The PDK used here is ASAP7 with modified .lib files: the timing, capacitance and power values were changed, while the .lef, .gds and wire RC files are unchanged. All results below are for the modified .lib, and differ from what the original PDK gives.

`config.mk`:
```
export PLATFORM = asap7
export DESIGN_NAME = alu_mod_flat
export DESIGN_NICKNAME = d
export VERILOG_FILES = /design/src/rtl/alu_mod_if.sv /design/src/rtl/alu_mod.sv /design/src/flat_wrapper.sv
export SDC_FILE = /design/constraint.sdc
export NUM_CORES = 1
export LEC_CHECK = 0
export ABC_AREA = 1
export BC_NLDM_LIB_FILES = /design/modified/asap7sc7p5t_AO_RVT_FF_nldm_211120.lib /design/modified/asap7sc7p5t_INVBUF_RVT_FF_nldm_220122.lib /design/modified/asap7sc7p5t_OA_RVT_FF_nldm_211120.lib /design/modified/asap7sc7p5t_SIMPLE_RVT_FF_nldm_211120.lib /design/modified/asap7sc7p5t_SEQ_RVT_FF_nldm_220123.lib
export CAP_MARGIN = 20
export CORE_MARGIN = 1.2
export CORE_UTILIZATION = 23
export CORNER = BC
export CTS_BUF_LIST = BUFx2_ASAP7_75t_R BUFx4_ASAP7_75t_R BUFx8_ASAP7_75t_R
export DETAILED_ROUTE_END_ITERATION = 8
export DONT_BUFFER_PORTS = 1
export SETUP_SLACK_MARGIN = 2.0
export SLEW_MARGIN = 10
export SYNTH_ARGS = -nofsm -noshare
export SYNTH_HDL_FRONTEND = slang
export SYNTH_SLANG_ARGS = --single-unit
```
`constraint.sdc`:
```
# times in ps, capacitances in fF
create_clock -name i_clk -period 630 [get_ports i_clk]
set_clock_uncertainty 15 [all_clocks]
set_input_delay 63 -clock i_clk [delete_from_list [all_inputs] [get_ports i_clk]]
set_output_delay 63 -clock i_clk [all_outputs]
set_load 10 [all_outputs]
```
`src/rtl/alu_mod_if.sv`:
```
// Operand/opcode request and registered result/flag bundle for alu_mod.
// The master side drives the request; the slave side (the ALU) returns the result.
interface alu_mod_if #(
    parameter int DATA_W = 8,
    parameter int OP_W   = 6
);
    logic              i_valid;
    logic [OP_W-1:0]   i_opcode;
    logic [DATA_W-1:0] i_ope1;
    logic [DATA_W-1:0] i_ope2;
    logic [DATA_W-1:0] o_result;
    logic              o_valid;
    logic              o_zero;
    logic              o_carry;
    logic              o_overflow;
    logic              o_err;

    modport master (
        output i_valid, i_opcode, i_ope1, i_ope2,
        input  o_result, o_valid, o_zero, o_carry, o_overflow, o_err
    );

    modport slave (
        input  i_valid, i_opcode, i_ope1, i_ope2,
        output o_result, o_valid, o_zero, o_carry, o_overflow, o_err
    );
endinterface

```
`src/rtl/alu_mod.sv`:
```
// Single-stage ALU: combinational arithmetic/logic/shift feeding one output register.
// Results and flags hold when no request is captured.
module alu_mod #(
    parameter int DATA_W = 8,
    parameter int OP_W   = 6
) (
    input  logic        i_clk,
    input  logic        i_rst_n,
    alu_mod_if.slave    bus
);
    typedef enum logic [OP_W-1:0] {
        OP_SRL = 6'b000010,
        OP_SRA = 6'b000011,
        OP_ADD = 6'b100000,
        OP_SUB = 6'b100010,
        OP_AND = 6'b100100,
        OP_OR  = 6'b100101,
        OP_XOR = 6'b100110,
        OP_NOR = 6'b100111
    } op_e;

    localparam logic [DATA_W-1:0] SH_LIM = DATA_W[DATA_W-1:0];
    localparam int unsigned MSB = DATA_W - 1;

    logic [DATA_W:0]   sum;
    logic [DATA_W:0]   diff;
    logic [DATA_W-1:0] a;
    logic [DATA_W-1:0] b;
    logic [DATA_W-1:0] res_d;
    logic              carry_d;
    logic              ovf_d;
    logic              err_d;

    assign a    = bus.i_ope1;
    assign b    = bus.i_ope2;
    assign sum  = {1'b0, a} + {1'b0, b};
    // Top bit of the extended difference is set exactly when a < b unsigned.
    assign diff = {1'b0, a} - {1'b0, b};

    always_comb begin
        res_d   = '0;
        carry_d = 1'b0;
        ovf_d   = 1'b0;
        err_d   = 1'b0;
        case (bus.i_opcode)
            OP_ADD: begin
                res_d   = sum[DATA_W-1:0];
                carry_d = sum[DATA_W];
                ovf_d   = (a[MSB] == b[MSB]) && (sum[MSB] != a[MSB]);
            end
            OP_SUB: begin
                res_d   = diff[DATA_W-1:0];
                carry_d = diff[DATA_W];
                ovf_d   = (a[MSB] != b[MSB]) && (diff[MSB] != a[MSB]);
            end
            OP_AND: res_d = a & b;
            OP_OR:  res_d = a | b;
            OP_XOR: res_d = a ^ b;
            OP_NOR: res_d = ~(a | b);
            OP_SRL: res_d = (b >= SH_LIM) ? '0 : (a >> b);
            OP_SRA: res_d = (b >= SH_LIM) ? {DATA_W{a[MSB]}} : DATA_W'($signed(a) >>> b);
            default: err_d = 1'b1;
        endcase
    end

    always_ff @(posedge i_clk or negedge i_rst_n) begin
        if (!i_rst_n) begin
            bus.o_result   <= '0;
            bus.o_valid    <= 1'b0;
            bus.o_zero     <= 1'b1;
            bus.o_carry    <= 1'b0;
            bus.o_overflow <= 1'b0;
            bus.o_err      <= 1'b0;
        end else begin
            bus.o_valid <= bus.i_valid;
            if (bus.i_valid) begin
                bus.o_result   <= res_d;
                bus.o_zero     <= (res_d == '0);
                bus.o_carry    <= carry_d;
                bus.o_overflow <= ovf_d;
                bus.o_err      <= err_d;
            end
        end
    end
endmodule

```
`src/flat_wrapper.sv`:
```
// flat-port wrapper written by rule: the top's interface ports become plain ports
module alu_mod_flat 
#(
    parameter int DATA_W = 8,
    parameter int OP_W   = 6
)
  (i_clk, i_rst_n, bus_i_valid, bus_i_opcode, bus_i_ope1, bus_i_ope2, bus_o_result, bus_o_valid, bus_o_zero, bus_o_carry, bus_o_overflow, bus_o_err);
  alu_mod_if #(.DATA_W(DATA_W), .OP_W(OP_W)) bus_i ();
  input  logic i_clk;
  input  logic i_rst_n;
  input wire logic [$bits(bus_i.i_valid)-1:0] bus_i_valid;
  input wire logic [$bits(bus_i.i_opcode)-1:0] bus_i_opcode;
  input wire logic [$bits(bus_i.i_ope1)-1:0] bus_i_ope1;
  input wire logic [$bits(bus_i.i_ope2)-1:0] bus_i_ope2;
  output wire logic [$bits(bus_i.o_result)-1:0] bus_o_result;
  output wire logic [$bits(bus_i.o_valid)-1:0] bus_o_valid;
  output wire logic [$bits(bus_i.o_zero)-1:0] bus_o_zero;
  output wire logic [$bits(bus_i.o_carry)-1:0] bus_o_carry;
  output wire logic [$bits(bus_i.o_overflow)-1:0] bus_o_overflow;
  output wire logic [$bits(bus_i.o_err)-1:0] bus_o_err;
  assign bus_i.i_valid = bus_i_valid;
  assign bus_i.i_opcode = bus_i_opcode;
  assign bus_i.i_ope1 = bus_i_ope1;
  assign bus_i.i_ope2 = bus_i_ope2;
  assign bus_o_result = bus_i.o_result;
  assign bus_o_valid = bus_i.o_valid;
  assign bus_o_zero = bus_i.o_zero;
  assign bus_o_carry = bus_i.o_carry;
  assign bus_o_overflow = bus_i.o_overflow;
  assign bus_o_err = bus_i.o_err;
  alu_mod #(.DATA_W(DATA_W), .OP_W(OP_W)) u_core (.i_clk(i_clk), .i_rst_n(i_rst_n), .bus(bus_i));
endmodule
```
`asap7_excerpts/config.mk`:
```
# Some lines of asap7/config.mk
# A value set with ?= is a default, which the design's own settings replace.
export DONT_USE_CELLS          = *x1p*_ASAP7* *xp*_ASAP7*
export DONT_USE_CELLS          += SDF* ICG*
export PLACE_DENSITY ?= 0.60
export MIN_ROUTING_LAYER       ?= M2
export MIN_CLK_ROUTING_LAYER   ?= M4
export MAX_ROUTING_LAYER       ?= M7
```
`asap7_excerpts/tech.lef`:
```
# Some lines of asap7/lef/asap7_tech_1x_201209.lef
LAYER M1
  TYPE ROUTING ;
  DIRECTION VERTICAL ;
  PITCH 0.036 ;
  WIDTH 0.018 ;
END M1
LAYER M2
  TYPE ROUTING ;
  DIRECTION HORIZONTAL ;
  WIDTH 0.018 ;
  PITCH 0.045 0.036 ;
END M2
LAYER M3
  TYPE ROUTING ;
  DIRECTION VERTICAL ;
  PITCH 0.036 ;
  WIDTH 0.018 ;
END M3
LAYER M4
  TYPE ROUTING ;
  DIRECTION HORIZONTAL ;
  PITCH 0.048 ;
  WIDTH 0.024 ;
END M4
LAYER M5
  TYPE ROUTING ;
  DIRECTION VERTICAL ;
  PITCH 0.048 ;
  WIDTH 0.024 ;
END M5
LAYER M6
  TYPE ROUTING ;
  DIRECTION HORIZONTAL ;
  PITCH 0.064 ;
  WIDTH 0.032 ;
END M6
LAYER M7
  TYPE ROUTING ;
  DIRECTION VERTICAL ;
  PITCH 0.064 ;
  WIDTH 0.032 ;
  TYPE ROUTING ;
  DIRECTION VERTICAL ;
END M7
# Some lines of asap7/lef/asap7sc7p5t_28_R_1x_220121a.lef
SITE asap7sc7p5t
  CLASS CORE ;
  SIZE 0.054 BY 0.270 ;
END asap7sc7p5t
```
`asap7_excerpts/setRC.tcl`:
```
# Some lines of asap7/setRC.tcl
# Resistance in kohm and capacitance in fF, per um of wire. Final timing uses extracted values instead.
set_layer_rc -layer M2 -resistance 4.62311E-02 -capacitance 1.84542E-01
set_layer_rc -layer M3 -resistance 3.63251E-02 -capacitance 1.53955E-01
set_layer_rc -layer M4 -resistance 2.03083E-02 -capacitance 1.89434E-01
set_layer_rc -layer M5 -resistance 1.93005E-02 -capacitance 1.71593E-01
set_layer_rc -layer M6 -resistance 1.18619E-02 -capacitance 1.76146E-01
set_layer_rc -layer M7 -resistance 1.25311E-02 -capacitance 1.47030E-01
set_wire_rc -signal -resistance 3.23151E-02 -capacitance 1.73323E-01
set_wire_rc -clock -resistance 5.13971E-02 -capacitance 1.44549E-01
```
`asap7_excerpts/modified/cells.lib`:
```
/* Modified .lib (not the original ASAP7 values) */
/* An excerpt, not the whole library; the values are the modified ones that the flow read. It holds,
   for a selection of cell families, the type with the most total area after synthesis of run 1. It
   also covers part of the worst setup path after synthesis of run 1. Delay tables are given for
   some arcs of that path, cut to the rows and columns near its slews and loads. Where several
   tables fit an arc's edges, the slowest sets its delay; tables that set no delay on this path are
   left out. The other tables are samples, cut to their first index points. All files have the units
   and conditions of the first. Everything else is left out. */
/* /design/modified/asap7sc7p5t_AO_RVT_FF_nldm_211120.lib (modified) */
library (asap7sc7p5t_AO_RVT_FF_nldm_211120) {
  delay_model : table_lookup;
  capacitive_load_unit (1,ff);
  leakage_power_unit : "1pW";
  time_unit : "1ps";
  voltage_unit : "1V";
  nom_voltage : 0.77;
  lu_table_template (delay_template_7x7_x1) {
    variable_1 : input_net_transition;
    variable_2 : total_output_net_capacitance;
  }
  cell (AOI21x1_ASAP7_75t_R) {
    area : 0.11664;
    leakage_power () {
      value : 95.3353;
    }
    pin (Y) {
      direction : output;
      function : "(!A1 * !B) + (!A2 * !B)";
      max_capacitance : 23.04;
      timing () {
        related_pin : "A1";
        timing_sense : negative_unate;
        timing_type : combinational;
        cell_rise (delay_template_7x7_x1) {
          index_1 ("5, 10, 20");
          index_2 ("0.36, 0.72");
          values ( \
            "6.32623, 7.42463", \
            "7.32285, 8.54394", \
            "8.68639, 10.0924" \
          );
        }
      }
    }
    pin (A1) {
      direction : input;
      capacitance : 1.26459;
    }
    pin (A2) {
      direction : input;
      capacitance : 1.11157;
    }
    pin (B) {
      direction : input;
      capacitance : 1.26645;
    }
  }
}
/* /design/modified/asap7sc7p5t_INVBUF_RVT_FF_nldm_220122.lib (modified) */
library (asap7sc7p5t_INVBUF_RVT_FF_nldm_211120) {
  lu_table_template (delay_template_7x7_x1) {
    variable_1 : input_net_transition;
    variable_2 : total_output_net_capacitance;
  }
  cell (BUFx12f_ASAP7_75t_R) {
    area : 0.26244;
    pin (Y) {
      direction : output;
      function : "A";
      max_capacitance : 368.64;
      timing () {
        related_pin : "A";
        timing_sense : positive_unate;
        timing_type : combinational;
        cell_fall (delay_template_7x7_x1) {
          index_1 ("5, 10, 20, 40");
          index_2 ("5.76, 11.52");
          values ( \
            "16.2952, 18.6185", \
            "18.4269, 20.752", \
            "22.4301, 24.7731", \
            "28.2283, 30.6915" \
          );
        }
      }
    }
    pin (A) {
      direction : input;
      capacitance : 2.13343;
    }
  }
  cell (BUFx6f_ASAP7_75t_R) {
    area : 0.1458;
    leakage_power () {
      value : 221.791;
    }
    pin (Y) {
      direction : output;
      function : "A";
      max_capacitance : 184.32;
    }
    pin (A) {
      direction : input;
      capacitance : 1.09319;
    }
  }
  cell (INVx1_ASAP7_75t_R) {
    area : 0.04374;
    leakage_power () {
      value : 53.8167;
    }
    pin (Y) {
      direction : output;
      function : "!A";
      max_capacitance : 46.08;
      timing () {
        related_pin : "A";
        timing_sense : negative_unate;
        timing_type : combinational;
        cell_rise (delay_template_7x7_x1) {
          index_1 ("20, 40, 80");
          index_2 ("0.72, 1.44");
          values ( \
            "6.77535, 9.01259", \
            "9.03443, 12.0012", \
            "12.143, 16.2164" \
          );
        }
      }
    }
    pin (A) {
      direction : input;
      capacitance : 0.546973;
    }
  }
}
/* /design/modified/asap7sc7p5t_OA_RVT_FF_nldm_211120.lib (modified) */
library (asap7sc7p5t_OA_RVT_FF_nldm_211120) {
  lu_table_template (delay_template_7x7_x1) {
    variable_1 : input_net_transition;
    variable_2 : total_output_net_capacitance;
  }
  cell (OAI21x1_ASAP7_75t_R) {
    area : 0.11664;
    leakage_power () {
      value : 83.3329;
    }
    pin (Y) {
      direction : output;
      function : "(!A1 * !A2) + (!B)";
      max_capacitance : 46.08;
      timing () {
        related_pin : "A2";
        timing_sense : negative_unate;
        timing_type : combinational;
        cell_fall (delay_template_7x7_x1) {
          index_1 ("10, 20");
          index_2 ("0.72, 1.44");
          values ( \
            "8.37747, 10.2612", \
            "9.95502, 12.0835" \
          );
        }
      }
    }
    pin (A1) {
      direction : input;
      capacitance : 1.00376;
    }
    pin (A2) {
      direction : input;
      capacitance : 0.873925;
    }
    pin (B) {
      direction : input;
      capacitance : 1.1169;
    }
  }
}
/* /design/modified/asap7sc7p5t_SIMPLE_RVT_FF_nldm_211120.lib (modified) */
library (asap7sc7p5t_SIMPLE_RVT_FF_nldm_250407) {
  lu_table_template (delay_template_7x7) {
    variable_1 : input_net_transition;
    variable_2 : total_output_net_capacitance;
  }
  power_lut_template (power_template_7x7) {
    variable_1 : input_transition_time;
    variable_2 : total_output_net_capacitance;
  }
  cell (AND2x2_ASAP7_75t_R) {
    area : 0.08748;
    cell_leakage_power : 69.456;
    leakage_power () {
      value : 69.456;
    }
    pin (Y) {
      direction : output;
      function : "(A * B)";
      max_capacitance : 92.16;
      timing () {
        related_pin : "A";
        timing_sense : positive_unate;
        timing_type : combinational;
        cell_rise (delay_template_7x7) {
          index_1 ("5, 10");
          index_2 ("1.44, 2.88");
          values ( \
            "17.5918, 20.604", \
            "18.766, 21.7753" \
          );
        }
      }
    }
    pin (A) {
      direction : input;
      capacitance : 0.599459;
    }
    pin (B) {
      direction : input;
      capacitance : 0.611632;
    }
  }
  cell (FAx1_ASAP7_75t_R) {
    area : 0.20412;
    cell_leakage_power : 229.779;
    leakage_power () {
      value : 229.779;
    }
    pin (CON) {
      direction : output;
      function : "(!A * !B) + (!A * !CI) + (!B * !CI)";
      max_capacitance : 46.08;
      timing () {
        related_pin : "CI";
        timing_sense : negative_unate;
        timing_type : combinational;
        when : "(A * !B)";
        cell_fall (delay_template_7x7) {
          index_1 ("20, 40");
          index_2 ("1.44, 2.88");
          values ( \
            "14.9898, 19.8448", \
            "18.9729, 24.6794" \
          );
        }
      }
    }
    pin (SN) {
      direction : output;
      function : "(A * B * !CI) + (A * !B * CI) + (!A * B * CI) + (!A * !B * !CI)";
      max_capacitance : 46.08;
    }
    pin (A) {
      direction : input;
      capacitance : 2.18631;
    }
    pin (B) {
      direction : input;
      capacitance : 2.39892;
    }
    pin (CI) {
      direction : input;
      capacitance : 1.76688;
    }
  }
  cell (NAND2x1_ASAP7_75t_R) {
    area : 0.08748;
    cell_leakage_power : 74.4833;
    leakage_power () {
      value : 74.4833;
    }
    pin (Y) {
      direction : output;
      function : "(!A) + (!B)";
      max_capacitance : 46.08;
      internal_power () {
        related_pin : "B";
        rise_power (power_template_7x7) {
          index_1 ("5, 10");
          index_2 ("0.72, 1.44, 2.88");
          values ( \
            "0.246042, 0.269004, 0.290013", \
            "0.224405, 0.244327, 0.267498" \
          );
        }
      }
    }
    pin (A) {
      direction : input;
      capacitance : 0.852394;
    }
    pin (B) {
      direction : input;
      capacitance : 0.853634;
    }
  }
  cell (NAND3x1_ASAP7_75t_R) {
    area : 0.16038;
    pin (Y) {
      direction : output;
      function : "(!A) + (!B) + (!C)";
      max_capacitance : 46.08;
      timing () {
        related_pin : "C";
        timing_sense : negative_unate;
        timing_type : combinational;
        cell_rise (delay_template_7x7) {
          index_1 ("10, 20");
          index_2 ("0.72, 1.44");
          values ( \
            "11.627, 13.5394", \
            "14.7706, 16.7235" \
          );
        }
      }
    }
    pin (A) {
      direction : input;
      capacitance : 1.12234;
    }
    pin (B) {
      direction : input;
      capacitance : 1.09175;
    }
    pin (C) {
      direction : input;
      capacitance : 1.05339;
    }
  }
  cell (NOR2x1_ASAP7_75t_R) {
    area : 0.08748;
    cell_leakage_power : 52.7538;
    leakage_power () {
      value : 52.7538;
    }
    pin (Y) {
      direction : output;
      function : "(!A * !B)";
      max_capacitance : 46.08;
      timing () {
        related_pin : "A";
        timing_sense : negative_unate;
        timing_type : combinational;
        cell_fall (delay_template_7x7) {
          index_1 ("10, 20");
          index_2 ("0.72, 1.44, 2.88");
          values ( \
            "8.3051, 10.0711, 13.4658", \
            "10.5531, 12.7917, 16.5462" \
          );
        }
      }
      internal_power () {
        related_pin : "B";
        rise_power (power_template_7x7) {
          index_1 ("5, 10, 20");
          index_2 ("0.72, 1.44");
          values ( \
            "0.507016, 0.518733", \
            "0.493989, 0.503706", \
            "0.491687, 0.496617" \
          );
        }
      }
    }
    pin (A) {
      direction : input;
      capacitance : 0.947813;
    }
    pin (B) {
      direction : input;
      capacitance : 0.960645;
    }
  }
  cell (OR2x2_ASAP7_75t_R) {
    area : 0.08748;
    cell_leakage_power : 89.7112;
    leakage_power () {
      value : 89.7112;
    }
    pin (Y) {
      direction : output;
      function : "(A) + (B)";
      max_capacitance : 92.16;
      timing () {
        related_pin : "A";
        timing_sense : positive_unate;
        timing_type : combinational;
        cell_rise (delay_template_7x7) {
          index_1 ("5, 10");
          index_2 ("1.44, 2.88");
          values ( \
            "16.1406, 18.8021", \
            "17.9042, 20.5588" \
          );
        }
      }
    }
    pin (A) {
      direction : input;
      capacitance : 0.648754;
    }
    pin (B) {
      direction : input;
      capacitance : 0.646407;
    }
  }
  cell (TIEHIx1_ASAP7_75t_R) {
    area : 0.04374;
    cell_leakage_power : 1.41835;
    leakage_power () {
      value : 1.41835;
    }
    pin (H) {
      direction : output;
      function : "1";
    }
  }
  cell (XOR2x2_ASAP7_75t_R) {
    area : 0.16038;
    cell_leakage_power : 233.426;
    leakage_power () {
      value : 233.426;
    }
    pin (Y) {
      direction : output;
      function : "(A * !B) + (!A * B)";
      max_capacitance : 92.16;
      timing () {
        related_pin : "A";
        timing_sense : non_unate;
        timing_type : combinational;
        cell_rise (delay_template_7x7) {
          index_1 ("5, 10");
          index_2 ("1.44, 2.88");
          values ( \
            "24.4097, 27.1416", \
            "25.9603, 28.6965" \
          );
        }
      }
    }
    pin (A) {
      direction : input;
      capacitance : 0.836494;
    }
    pin (B) {
      direction : input;
      capacitance : 0.908662;
    }
  }
}
/* /design/modified/asap7sc7p5t_SEQ_RVT_FF_nldm_220123.lib (modified) */
library (asap7sc7p5t_SEQ_RVT_FF_nldm_220123) {
  lu_table_template (delay_template_7x7) {
    variable_1 : input_net_transition;
    variable_2 : total_output_net_capacitance;
  }
  power_lut_template (passive_power_template_7x1) {
    variable_1 : input_transition_time;
  }
  cell (DFFASRHQNx1_ASAP7_75t_R) {
    area : 0.37908;
    leakage_power () {
      value : 184.951;
    }
    pin (QN) {
      direction : output;
      function : "IQN";
      max_capacitance : 46.08;
      timing () {
        related_pin : "CLK";
        timing_sense : non_unate;
        timing_type : rising_edge;
        cell_rise (delay_template_7x7) {
          index_1 ("5, 10, 20");
          index_2 ("0.72, 1.44");
          values ( \
            "35.0967, 38.452", \
            "36.5361, 39.9009", \
            "39.1085, 42.4737" \
          );
        }
      }
    }
    pin (CLK) {
      direction : input;
      capacitance : 0.568562;
      internal_power () {
        when : "(!D * !RESETN * !SETN * !QN)";
        rise_power (passive_power_template_7x1) {
          index_1 ("5, 10");
          values ( \
            "0.284325, 0.280211" \
          );
        }
      }
    }
    pin (D) {
      direction : input;
      capacitance : 0.704475;
    }
    pin (RESETN) {
      direction : input;
      capacitance : 0.907287;
    }
    pin (SETN) {
      direction : input;
      capacitance : 1.31584;
    }
    ff (IQN,IQNN) {
      clear : "!SETN";
      clocked_on : "CLK";
      next_state : "!D";
      preset : "!RESETN";
    }
  }
}
```
(results with the modified .lib)
==> After elaboration in Yosys (flattened, before gate mapping) <==
Cells that the tools add are included.
{ "op_classes": {"eq_ne": 12, "n_reduce_logical": 4, "muxes": 6, "multipliers": 0, "n_addsub": 2, "shifts": 2, "n_bitwise": 4, "magnitude_cmp": 1, "n_div": 0} }
{ "ops": {"columns": ["operator", "n"], "rows": [
  ["$pmux 8 s8", 1],
  ["$eq 6x6->1 const B", 6],
  ["$mux 8", 2],
  ["$eq 6x2->1 const B", 2],
  ["$add 8x8->9", 1],
  ["$sub 8x8->9", 1],
  ["$and 8x8->8", 1],
  ["$ge 8x4->1 const B", 1],
  ["$logic_not 8->1", 1],
  ["$not 8->8", 1],
  ["$or 8x8->8", 1],
  ["$reduce_or 8->1", 1],
  ["$shr 8x8->8", 1],
  ["$sshr 8x8->8", 1],
  ["$xor 8x8->8", 1],
  ["$pmux 1 s2", 2],
  ["$ne 1x1->1", 3],
  ["$logic_and 1x1->1", 2],
  ["$eq 1x1->1", 1],
  ["$mux 1", 1]
]} }
{ "totals": {"regBits": 13, "romBits": 0, "inputBits": 25, "word_cells": 37, "mem_count": 0, "output_inout_bits": 13, "latchBits": 0, "mem_bits_rw": 0} }

==> Depth between registers and ports, before layout <==
Gate-level depths: netlist of run 1.
{ "logic_depth": {"ltp_word": 4, "mapped_depth": 18, "ltp_nobuf": 16} }

==> Worst setup path after synthesis of run 1 <==
Ideal clock, no wire load.
{ "synth_timing": {"path_type": "in2reg", "from": "input bus_i_ope2[1]", "to": "register u_core.bus.o_zero (netlist name)", "setup_slack_ps": 350.3, "setup_time_ps": 6.5, "path_stages": 18, "t_arrival_ps": 258.2, "path_cell_list": "BUFx6f > BUFx12f > NAND2x2 > NAND2x1 > OAI21x1 > FAx1 > INVx1 > NAND2x1 > NAND2x1 > NAND2x1 > NAND2x1 > NOR2x1 > NAND3x1 > NOR2x1 > NAND2x1 > NOR2x1 > NAND3x1 > OAI21x1"} }
{ "synth_via": {"elab_chain_cells": 4} }
{ "synth_lines": {"columns": ["item", "line_no", "text"], "rows": [
  ["start, declared", "flat_wrapper.sv:14", "input wire logic [$bits(bus_i.i_ope2)-1:0] bus_i_ope2;"],
  ["$ge 8x4->1 (tied with other cells)", "alu_mod.sv:60, alu_mod.sv:61", null],
  ["$mux 8 (tied with other cells)", "alu_mod.sv:61", "OP_SRA: res_d = (b >= SH_LIM) ? {DATA_W{a[MSB]}} : DATA_W'($signed(a) >>> b);"],
  ["$pmux 8 s8 *", "alu_mod.sv:45", "case (bus.i_opcode)"],
  ["$logic_not 8->1 *", "alu_mod.sv:78", "bus.o_zero <= (res_d == '0);"]
]} }
Mark *: on every way between the ends. The rest lies on a longest branch, timed or not.
A chain may end at the register's enable or synchronous reset.

==> Final worst setup path of run 1 <==
{ "layout_timing": {"from": "input bus_i_ope2[1]", "to": "register u_core.bus.o_zero (netlist name)"} }
{ "layout_via": {"elab_chain_cells": 4} }
{ "layout_lines": {"columns": ["item", "line_no"], "rows": [
  ["$ge 8x4->1 (tied with other cells)", "alu_mod.sv:60, alu_mod.sv:61"],
  ["$mux 8 (tied with other cells)", "alu_mod.sv:61"],
  ["$pmux 8 s8 *", "alu_mod.sv:45"],
  ["$logic_not 8->1 *", "alu_mod.sv:78"]
]} }
Marked as above.

==> The excerpt's cells in the synthesized netlist of run 1 <==
{ "synth_cells_by_type": {"columns": ["lib_cell", "n", "total_area_um2"], "rows": [
  ["NAND2x1", 90, 7.873],
  ["NOR2x1", 73, 6.386],
  ["NAND3x1", 36, 5.774],
  ["DFFASRHQNx1", 13, 4.928],
  ["INVx1", 68, 2.974],
  ["OAI21x1", 24, 2.799],
  ["AOI21x1", 17, 1.983],
  ["FAx1", 3, 0.612],
  ["BUFx6f", 4, 0.583],
  ["XOR2x2", 3, 0.481],
  ["AND2x2", 5, 0.437],
  ["BUFx12f", 1, 0.262],
  ["OR2x2", 3, 0.262],
  ["TIEHIx1", 1, 0.044],
  ["types not in the excerpt (23)", 83, 9.448],
  ["all cells", 424, 44.848]
]} }

==> Cell delays on the worst setup path before layout of run 1 <==
Ideal clock, no wire load.
{ "synth_launch": {"path_type": "in2reg", "port_arrival_ps": 63.0} }
{ "synth_arcs": {"columns": ["lib_cell", "pins", "edge_in_out", "in_slew_ps", "load_fF", "arc_delay_ps"], "rows": [
  ["BUFx6f", "A to Y", "fall to fall", 0.0, 4.92, 14.8],
  ["BUFx12f", "A to Y", "fall to fall", 10.0, 11.46, 20.7],
  ["NAND2x2", "B to Y", "fall to rise", 12.4, 1.77, 8.4],
  ["NAND2x1", "B to Y", "rise to fall", 11.5, 0.99, 6.6],
  ["OAI21x1", "A1 to Y", "fall to rise", 8.2, 4.20, 20.9],
  ["FAx1", "CI to CON", "rise to fall", 35.6, 1.56, 18.6],
  ["INVx1", "A to Y", "fall to rise", 24.5, 0.85, 7.7],
  ["NAND2x1", "A to Y", "rise to fall", 9.2, 0.85, 6.2],
  ["NAND2x1", "B to Y", "fall to rise", 10.5, 0.85, 7.7],
  ["NAND2x1", "B to Y", "rise to fall", 10.6, 0.85, 6.2],
  ["NAND2x1", "B to Y", "fall to rise", 10.7, 0.92, 8.0],
  ["NOR2x1", "A to Y", "rise to fall", 10.4, 1.01, 9.1],
  ["NAND3x1", "C to Y", "fall to rise", 10.0, 0.92, 12.2],
  ["NOR2x1", "A to Y", "rise to fall", 14.7, 1.81, 12.3],
  ["NAND2x1", "B to Y", "fall to rise", 14.5, 0.96, 9.0],
  ["NOR2x1", "B to Y", "rise to fall", 13.0, 1.12, 8.6],
  ["NAND3x1", "A to Y", "fall to rise", 12.3, 0.87, 9.1],
  ["OAI21x1", "A2 to Y", "rise to fall", 15.2, 0.70, 9.2]
]} }
{ "synth_capture": {"t_arrival_ps": 258.2, "t_required_ps": 608.5, "setup_slack_ps": 350.3} }

(results with the modified .lib)
==> results of run 1 <==
state kept, by name, summed over array words and instances, names as in the netlist:
register / cells
u_core.bus.o_err: 1
u_core.bus.o_carry: 1
u_core.bus.o_result: 8
u_core.bus.o_overflow: 1
u_core.bus.o_valid: 1
u_core.bus.o_zero: 1
metrics by stage:
stage	worst slack, ps	power, mW	hold WS [ps]	util (%)
after floorplan	350	0.0903	20.4	-
after global placement	371	0.0893	22.2	24.5
after detailed placement	370	0.0894	23.0	24.5
after CTS	422	0.111	0.0734	24.8
after global routing	413	0.116	3.82	24.9
final	418	0.111	3.96	24.9
worst paths after layout:
kind	from	endpoint	slack (ps)	cells after the start
min reg2reg	u_core.bus.o_err$_DFFE_PN0P_	u_core.bus.o_err$_DFFE_PN0P_	22	1
max in group asynchronous	i_rst_n	u_core.bus.o_zero$_DFFE_PN1P_	559	1
max reg2reg	u_core.bus.o_result[6]$_DFFE_PN0P_	u_core.bus.o_result[6]$_DFFE_PN0P_	511	3
max	bus_i_ope2[1]	u_core.bus.o_zero$_DFFE_PN1P_	418	16
min in group asynchronous	i_rst_n	u_core.bus.o_result[6]$_DFFE_PN0P_	9	1
min	bus_i_valid	u_core.bus.o_overflow$_DFFE_PN0P_	4	3
synth_stat cells, drive strengths merged (2+ instances only):
cell and n:
NOR2 77, INV 77, MAJ 4, DFFASRHQN 13
NOR3 3, AND3 4, NAND2 101, AND2 5
AO22 4, AOI21 17, NAND3 36, OR2 3
AO21 16, XOR2 3, OAI21 24, FA 3
OA21 7, OAI22 3, BUF 13, XNOR2 3
AOI22 2
tightest hold or removal path: cells and delay by family:
kind	cells	cell delay [ps]
AO/OA/AOI/OAI	2	13
buffers and inverters	1	4
repair_timing:
action | in CTS | in global routing
gates resized for setup | 0 | 0
hold buffers | 3 | 2
hold endpoints to repair | 17 | 2
metal layers:
metal / track usage [%] / vias up / part of all wire [%]
M7: 0 / - / 0
M2: 10.1 / 1673 / 40
M1: - / 1315 / -
M3: 9.49 / 98 / 49
M4: 1.62 / 27 / 7.6
M6: 0 / 0 / 0
M5: 0.964 / 2 / 3.3
area by class of cell:
cell class	instances	area, um2	share of cell area, %
multi-input combinational	320	34.8	73.2
sequential	13	4.93	10.4
inverter	77	3.54	7.45
tap	102	2.97	6.26
tie	13	0.569	1.20
timing repair buffer	5	0.365	0.767
clock buffer	3	0.306	0.644
clock inverter	1	0.0437	0.0920
logic make-up (layout without fill, tap and decap cells):
group                    after synthesis  count (layout)  synth area share (%)
buffers and inverters                 90              86                  11.3
flip-flops                            13              13                  11.0
other                                  1              13                0.0975
XOR/XNOR                               6               6                  2.18
AO/OA/AOI/OAI                         76              76                  19.4
AND/OR/NAND/NOR                      231             231                  53.4
adder cells (fa/ha/maj)                7               7                  2.54
power by group through the flow:
stage / sequential [mW] / clock (mW) / combinational [mW]
2_1_floorplan: 0.0234 / 0 / 0.0669
3_3_place_gp: 0.0236 / 0 / 0.0657
3_5_place_dp: 0.0236 / 0 / 0.0658
4_1_cts: 0.0230 / 0.0210 / 0.0672
5_1_grt: 0.0231 / 0.0217 / 0.0709
6_report: 0.0230 / 0.0206 / 0.0671
==> metrics.md, run 1 <==
| Metric | Value |
|---|---|
| Outcome | finished, final reports clean |
| Commonest non-fill, non-tap cell in the layout | NAND2x1 |
| Slew Limit Fails | 0 |
| CTS H-tree depth | 1 |
| Synth top area share | between 10% and 20% |
| Gate power share | between 60 and 70% |
| Clock transition at path regs | 18 ps |
| Placed cell areas | 46.8 um2 |
| CORE AREA | 191 um2 |
| Dominant synthesized flop cell | DFFASRHQNx1 |
| Finish-stage setup viols | 0 |
| Delay-heaviest family, CP | simple AND/OR/NAND/NOR gates |
| Total GRT Usage | 4.59% |
| Clock latency on the worst-skew pair | 49 ps |
| Fin cells | 534 |
| N_diodes | 0 |
| Synth async-reset ratio | between 90% and 100% |
| Maximum vdd drop | 0.492 mV |
| Required @ worst endpoint | 660 ps |
| Pleak | 30.3 nW |
| Fmax | ~4700 MHz |
| Fin crit share | 33.7% |
| Setup tns final | 0 ps |
| Worst path slowest cell | OAI21x1 |
| DRT antenna net count | 0 |
| CP max stage delay | 23 ps |
| Routed len/inst | 1.88 um |
| Synthesized cell area | 44.8 um2 |
| Post-Syn Area per Cell | 0.106 um2 |
| M2 WL | 401 um |
| Mapped Cells | 424 |
| Final period demand of the worst path | about 210 ps |
| Placer congestion estimate | 0.563 |
| Final Hold Viols | 0 |
| CP endpoint kind | flop |
| M3 WL | around 500 um |
| Clock root buffer | BUFx4 |
| Final wirelength | 1.00 mm |
| Clk pwr share | 18.6% |
| Net Sw Frac | between 50% and 60% |
| DRC | 0 |
| Worst-path cell chain | NOR2x1 -> NOR2x1 -> OAI21x1 -> FAx1 -> INVx1 -> NAND2x1 -> NAND2x1 -> NAND2x1 -> NAND2x1 -> NOR2x1 -> NAND3x1 -> NOR2x1 -> NAND2x1 -> NOR2x1 -> NAND3x1 -> OAI21x1 |
| Ys Warns | 1 |
| Int Power | 0.0510 mW |
| Distinct cells, synth | 37 |
| Buffers on Ports | 0 |
| Commonest cells after routing, fill and taps aside | NAND2x1 (90), NOR2x1 (73), INVx1 (69) |
| Worst hold path class | in2reg |
| Largest cells by area after synthesis | NAND2x1 (18%), NOR2x1 (14%), NAND3x1 (13%), DFFASRHQNx1 (11%), INVx1 (6.6%) |
| Unrepaired setup endpoints after global routing | false |
| Crit path kind | in2reg |
| Final Cell Area | between 40 and 50 um2 |
| Gr ovfl total | 0 |
| Sequential share of the synthesized area | a little over a tenth |
| Largest net degree at the start of global routing | 17 |
| CP startpoint kind | primary input |
| Fill cells | 923 |
| Vias per cell | about 5.8 |
| Critical path arrival | 242 ps |
| Initial drt markers | 17 |
| Max-cap violations | 0 |
| Reg power frac | 20.8% |
| Die Y-Extent | roughly 16 um |
| First-pass iteration count of the detailed router | 4 |
| Layout area overhead | 5.98% |
| CTS tree | done |
| Cell Pwr Density | ~2300 nW/um2 |
| NetSw | 0.0597 mW |
| Clock Sinks | 13 |
| WL M4 | between 70 and 80 um |
| Number of cell rows | 51 |
| Worst Path Buf+Inv | 1 |
| Slew @ Worst Pin | roughly 69 ps |
| CTS Buf Count | 3 |
| Yosys top cell by area | NAND2x1 |
| Final nets | around 460 |
| I/O pin count | 38 |
| Clk buf depth | 2 |
| DP HPWL | 856 um |
| Vias in the first global route | 2,947 |
| Vias | 3,115 |
| Worst-path fanout max | 15 |
| Initial core utilization | 23.5% |
| Yosys reg bits | 13 |
| Share of cells above drive strength 1 | 13.7% |
| Placed cells | 525 |
| Rel. slew slack | 78.5% |
| Postcts setup bufs | 0 |
| Die Width | 16.4 um |
| First-pass GRT wire length | 1.56 mm |
| Die area | roughly 270 um2 |
No activity file was read; power rests on OpenSTA's default activity.
==> run 2, diff against run 1 <==
==> constraint.sdc (replaced) <==
# times in ps, capacitances in fF
create_clock -name i_clk -period 195 [get_ports i_clk]
set_clock_uncertainty 15 [all_clocks]
set_input_delay 19.5 -clock i_clk [delete_from_list [all_inputs] [get_ports i_clk]]
set_output_delay 19.5 -clock i_clk [all_outputs]
set_load 10 [all_outputs]
(results with the modified .lib)
==> metrics.md, run 2 (synthesis results as in run 1) <==
| Metric | Value |
|---|---|
| Storage element area | 4.93 um2 (unchanged) |
| DRT antenna net count | 0 (unchanged) |
| Finish-stage setup viols | 0 (unchanged) |
| Final Cell Area | 51.2 um2 (+7.7%) |
| N_diodes | 0 (unchanged) |
| Reg2reg start | u_core.bus.o_result[6]$_DFFE_PN0P_ |
| CORE AREA | 191 um2 (unchanged) |
| Post-layout util | 26.8% (+1.9 points) |
| CP endpoint | u_core.bus.o_err$_DFFE_PN0P_ |
| First-pass iteration count of the detailed router | 4 (unchanged) |
| Largest net degree at the start of global routing | 17 (unchanged) |
| Die area | 268 um2 (unchanged) |
| Commonest cells after routing, fill and taps aside | NAND2x1 (89), NOR2x1 (73), INVx1 (65) |
| Largest register FFs | 8 (unchanged) |
| Cell Pwr Density | 7550 nW/um2 (+220%) |
| Placed cells | 555 (+5.7%) |
| DP HPWL | 912 um (+6.6%) |
| Buffers on Ports | 0 (unchanged) |
| Most flops, register | u_core.bus.o_result |
| Post-CTS Resized | 0 (unchanged) |
| Clock root buffer | BUFx4 |
| Routed len/inst | 1.87 um (-0.46%) |
| Fin cells | 575 (+7.7%) |
| Initial drt markers | 43 (+26) |
| Failing checks | hold timing |
| Pre-CTS WS | -12.1 ps (-382 ps) |
| Fill cells | 908 (-1.6%) |
| FF-to-FF setup slack | 55 ps (-456 ps) |
| Required @ worst endpoint | 217 ps (-443 ps) |
| Commonest non-fill, non-tap cell in the layout | NAND2x1 |
| Hold WS | -0.359 ps (-4.32 ps) |
| Vias in the first global route | 3,060 (+3.8%) |
| CTS Buf Count | 3 (unchanged) |
| Vias | 3,359 (+7.8%) |
| Critical path arrival | 186 ps (-57 ps) |
| CTS H-tree depth | 1 (unchanged) |
| Outcome | finished with violations |
| Share of cells above drive strength 1 | 22.2% (+8.5 points) |
| Slew Limit Fails | 0 (unchanged) |
| First-pass GRT wire length | 1.68 mm (+8.2%) |
| Final wirelength | 1.08 mm (+7.2%) |
| Layout area overhead | 14.2% |
| Placed cell areas | 49.7 um2 (+6.1%) |
| Worst hold path class | in2reg |
| Vias per cell | 5.84 (+0.14%) |
| Beginning of the critical path | bus_i_valid |
| DRC | 0 (unchanged) |
| Initial core utilization | 23.5% (unchanged) |
| Fin crit share | 84.1% |
| Final nets | 502 (+8.9%) |
| Rel. slew slack | 79.3% (+0.79 points) |
| Clock transition at path regs | 18 ps (about the same) |
| Slew @ Worst Pin | 66.3 ps (-2.54 ps) |
| Placer congestion estimate | 0.582 (+3.2%) |
| Die Width | 16.4 um (unchanged) |
| Final Hold Viols | 1 (+1) |
| I/O pin count | 38 (unchanged) |
| Clock latency on the worst-skew pair | 49 ps (about the same) |
| Unrepaired setup endpoints after global routing | false |
| Clock Sinks | 13 (unchanged) |
| Worst-path fanout max | 14 (-1) |
| Maximum vdd drop | 1.84 mV (+270%) |
| Gr ovfl total | 0 (unchanged) |
| Die Y-Extent | 16.4 um (unchanged) |
| CP startpoint kind | primary input |
| Max-cap violations | 0 (unchanged) |
| Fmax | 6100 MHz |
| Final period demand of the worst path | 164 ps |
| Total GRT Usage | 4.95% (+0.36 points) |
| Postcts setup bufs | 0 (unchanged) |
| Crit path kind | in2reg |
| PnR worst setup slack | 31.1 ps (-387 ps) |
| Pleak | 33.3 nW (+9.8%) |
| Number of cell rows | 51 (unchanged) |
| Multi-input gate area | 34.9 um2 (+0.17%) |
| CP endpoint kind | flop |
| R2R cell count | 4 (+1) |
| FF-to-FF End | u_core.bus.o_result[6]$_DFFE_PN0P_ |
| CTS tree | done |
| Clk buf depth | 2 (unchanged) |
run 2: worst min path at each step:
stage / from / slack (ps) / depth (start not counted) / to
2_1_floorplan: i_rst_n / -20 / 0 / u_core.bus.o_zero$_DFFE_PN1P_
3_3_place_gp: i_rst_n / -15 / 0 / u_core.bus.o_zero$_DFFE_PN1P_
3_5_place_dp: i_rst_n / -14 / 0 / u_core.bus.o_zero$_DFFE_PN1P_
4_1_cts: bus_i_ope1[4] / 0.4 / 6 / u_core.bus.o_result[5]$_DFFE_PN0P_
5_1_grt: bus_i_valid / 2 / 2 / u_core.bus.o_valid$_DFF_PN0_
6_report: bus_i_valid / -0.4 / 2 / u_core.bus.o_valid$_DFF_PN0_
run 2: worst max-delay path, stage by stage:
cell and delay (ps):
BUFx2 18, BUFx2 44, INVx1 33, OR5x1 39
BUFx2 21, OAI21x1 7
run 2: cell type report:
type,count,area share (%)
tie cells,13,1.11
clock buffers,3,0.598
flip-flops and latches,13,9.62
well taps,102,5.81
inverters,77,7.06
repair buffers,46,7.63
multi-input cells,320,68.1
clock inverters,1,0.0854
run 2: per-stage QoR:
stage | total power, mW | TNS, ps
6_report | 0.387 | 0
5_1_grt | 0.403 | 0
4_1_cts | 0.387 | 0
3_5_place_dp | 0.308 | -21.7
3_3_place_gp | 0.308 | -17.9
2_1_floorplan | 0.297 | -71.8
run 2: repair_timing:
item | CTS | global route
endpoints found under the setup margin | 0 | 0
hold endpoints to repair | 26 | 0
hold buffers | 16 | 0
run 2: where the power goes:
part           switching [mW]  total (mW)  internal, mW
combinational           0.164       0.244        0.0799
clock                  0.0364      0.0677        0.0313
sequential            0.00381      0.0746        0.0707
run 2: metal layers:
metal | global-route usage, % | vias to the layer above | routed length (um) | share of wire (%)
M1 | - | 1398 | - | -
M2 | 13.3 | 1790 | 497 | 46
M3 | 8.88 | 159 | 455 | 42
M4 | 1.40 | 12 | 107 | 10
M5 | 0.551 | 0 | 15 | 1.4
M6 | 0 | 0 | 0 | 0
M7 | 0 | - | 0 | 0
==> run 3, diff against run 2 <==
==> constraint.sdc (replaced) <==
# times in ps, capacitances in fF
create_clock -name i_clk -period 160 [get_ports i_clk]
set_clock_uncertainty 15 [all_clocks]
set_input_delay 16 -clock i_clk [delete_from_list [all_inputs] [get_ports i_clk]]
set_output_delay 16 -clock i_clk [all_outputs]
set_load 10 [all_outputs]
(results with the modified .lib)
==> metrics.md, run 3 (synthesis results as in run 1) <==
| Metric | Value |
|---|---|
| Worst Path Buf+Inv | 1 (-3) |
| Die area | 268 um2 (unchanged) |
| Commonest non-fill, non-tap cell in the layout | NAND2x1 |
| Rel. slew slack | 78.1% (-1.2 points) |
| Crit. path cell count | 1 (-5) |
| Crit path kind | reg2out |
| Slew @ Worst Pin | 70.2 ps (+3.86 ps) |
| FF-to-FF setup slack | 46 ps (-9 ps) |
| Unrepaired setup endpoints after global routing | false |
| Worst-path cell chain | INVx1 |
| M2 WL | 523 um (+5.2%) |
| CP startpoint kind | flop |
| Initial drt markers | 46 (+7.0%) |
| Placed cells | 589 (+6.1%) |
| Required @ worst endpoint | 129 ps (-88 ps) |
| Worst path slowest cell | DFFASRHQNx1 |
| Outcome | finished with violations |
| DRC | 0 (unchanged) |
| First-pass iteration count of the detailed router | 2 (-2) |
| CP max stage delay | 44 ps (about the same) |
| I/O pin count | 38 (unchanged) |
| Finish-stage setup viols | 0 (unchanged) |
| Hold WS | -1.95 ps (-1.60 ps) |
| Final Hold Viols | 1 (unchanged) |
| Max-cap violations | 0 (unchanged) |
| CP endpoint kind | output port |
| Placed cell areas | 53.2 um2 (+7.1%) |
| Fin cells | 615 (+7.0%) |
| Worst min-delay path endpoint | u_core.bus.o_err$_DFFE_PN0P_ |
| Buffers on Ports | 0 (unchanged) |
| Total GRT Usage | 5.03% (+0.075 points) |
| Final period demand of the worst path | 153 ps |
| Final Cell Area | 55.5 um2 (+8.3%) |
| Cell Pwr Density | 9050 nW/um2 (+20%) |
| Clock Sinks | 13 (unchanged) |
| Initial core utilization | 23.5% (unchanged) |
| CTS tree | done |
| Clock latency on the worst-skew pair | 49 ps (about the same) |
| Total Power | 0.502 mW (+30%) |
| Routed len/inst | 1.80 um (-3.9%) |
| Origin of the worst min-delay path | bus_i_opcode[2] |
| Die Y-Extent | 16.4 um (unchanged) |
| Vias | 3,567 (+6.2%) |
| Fmax | 6530 MHz |
| First-pass GRT wire length | 1.71 mm (+1.3%) |
| Clock root buffer | BUFx4 |
| Placer congestion estimate | 0.590 (+1.5%) |
| Pre-CTS WS | -39.1 ps (-27.0 ps) |
| Most flops, register | u_core.bus.o_result |
| FF-to-FF End | u_core.bus.o_result[6]$_DFFE_PN0P_ |
| Setup tns final | 0 ps (unchanged) |
| DP HPWL | 934 um (+2.4%) |
| WL M4 | 97 um (-9.3%) |
| Storage element area | 4.93 um2 (unchanged) |
| Gr ovfl total | 0 (unchanged) |
| M3 WL | 464 um (+2.0%) |
| Final nets | 542 (+8.0%) |
| Post-layout util | 29.0% (+2.2 points) |
| Worst-path fanout max | 2 (-12) |
| Vias in the first global route | 3,198 (+4.5%) |
| Largest net degree at the start of global routing | 17 (unchanged) |
| Final wirelength | 1.11 mm (+2.8%) |
| Fill cells | 949 (+4.5%) |
| Fin crit share | between 90% and 100% |
| Number of cell rows | 51 (unchanged) |
| Clk buf depth | 2 (unchanged) |
| CORE AREA | 191 um2 (unchanged) |
| DRT antenna net count | 0 (unchanged) |
| CTS H-tree depth | 1 (unchanged) |
| Hold Crit Depth | 5 (+3) |
| Slew Limit Fails | 0 (unchanged) |
| Delay-heaviest family, CP | flip-flops |
| Share of cells above drive strength 1 | 30.0% (+7.8 points) |
| Commonest cells after routing, fill and taps aside | NAND2x1 (85), NOR2x1 (70), INVx1 (64) |
| Largest register FFs | 8 (unchanged) |
| Clock transition at path regs | 18 ps (about the same) |
| Multi-input gate area | 35.4 um2 (+1.5%) |
| Worst hold path class | in2reg |
| Vias per cell | 5.80 (-0.71%) |
| CTS Buf Count | 3 (unchanged) |
| Maximum vdd drop | 2.50 mV (+36%) |
| Pleak | 36.9 nW (+11%) |
| Reg2reg start | u_core.bus.o_result[6]$_DFFE_PN0P_ |
| N_diodes | 0 (unchanged) |
| Critical path arrival | 122 ps (-63 ps) |
| Layout area overhead | 23.7% |
| PnR worst setup slack | 6.89 ps (-24.2 ps) |
| Die Width | 16.4 um (unchanged) |
| R2R cell count | 4 (unchanged) |
| Failing checks | hold timing |
-- run 3: changes by cell type in the layout (fill, tap and decap cells not counted), sizes merged --
cell  previous run  this run
BUF             49        89
-- run 3: layout make-up --
type / count / area share (%)
tie cells: 13 / 1.02
multi-input cells: 320 / 63.8
repair buffers: 86 / 13.7
clock buffers: 3 / 0.552
inverters: 77 / 6.57
flip-flops and latches: 13 / 8.88
well taps: 102 / 5.36
clock inverters: 1 / 0.0788
-- run 3: worst max path at each step --
stage,startpoint,endpoint,slack [ps]
global route,bus_i_ope1[0],u_core.bus.o_result[6]$_DFFE_PN0P_,2
detailed placement,bus_i_ope2[1],u_core.bus.o_zero$_DFFE_PN1P_,-39
CTS,u_core.bus.o_result[6]$_DFFE_PN0P_,bus_o_result[6],3
floorplan,bus_i_ope2[1],u_core.bus.o_zero$_DFFE_PN1P_,-68
global placement,bus_i_ope2[1],u_core.bus.o_zero$_DFFE_PN1P_,-37
finish,u_core.bus.o_err$_DFFE_PN0P_,bus_o_err,7
-- run 3: routing by layer --
metal  track usage, %  share of wire (%)
M7                  0                  0
M4               1.37                8.8
M6                  0                  0
M5              0.719                1.8
M3               8.71                 42
M2               13.7                 47
-- run 3: worst register-to-register path: stages (launching register included) --
cell         delay, ps
DFFASRHQNx1         37
INVx1                9
NOR2x1              10
AOI21x1             12
BUFx2               20
-- run 3: timing repair --
item	CTS	global route
gates resized for setup	0	6
hold buffers	19	0
hold endpoints to repair	26	0
setup buffers	0	4
endpoints found under the setup margin	0	4
-- run 3: power breakdown --
part | switching [mW] | internal [mW]
registers | 0.00473 | 0.0862
clock network | 0.0420 | 0.0381
logic | 0.208 | 0.123
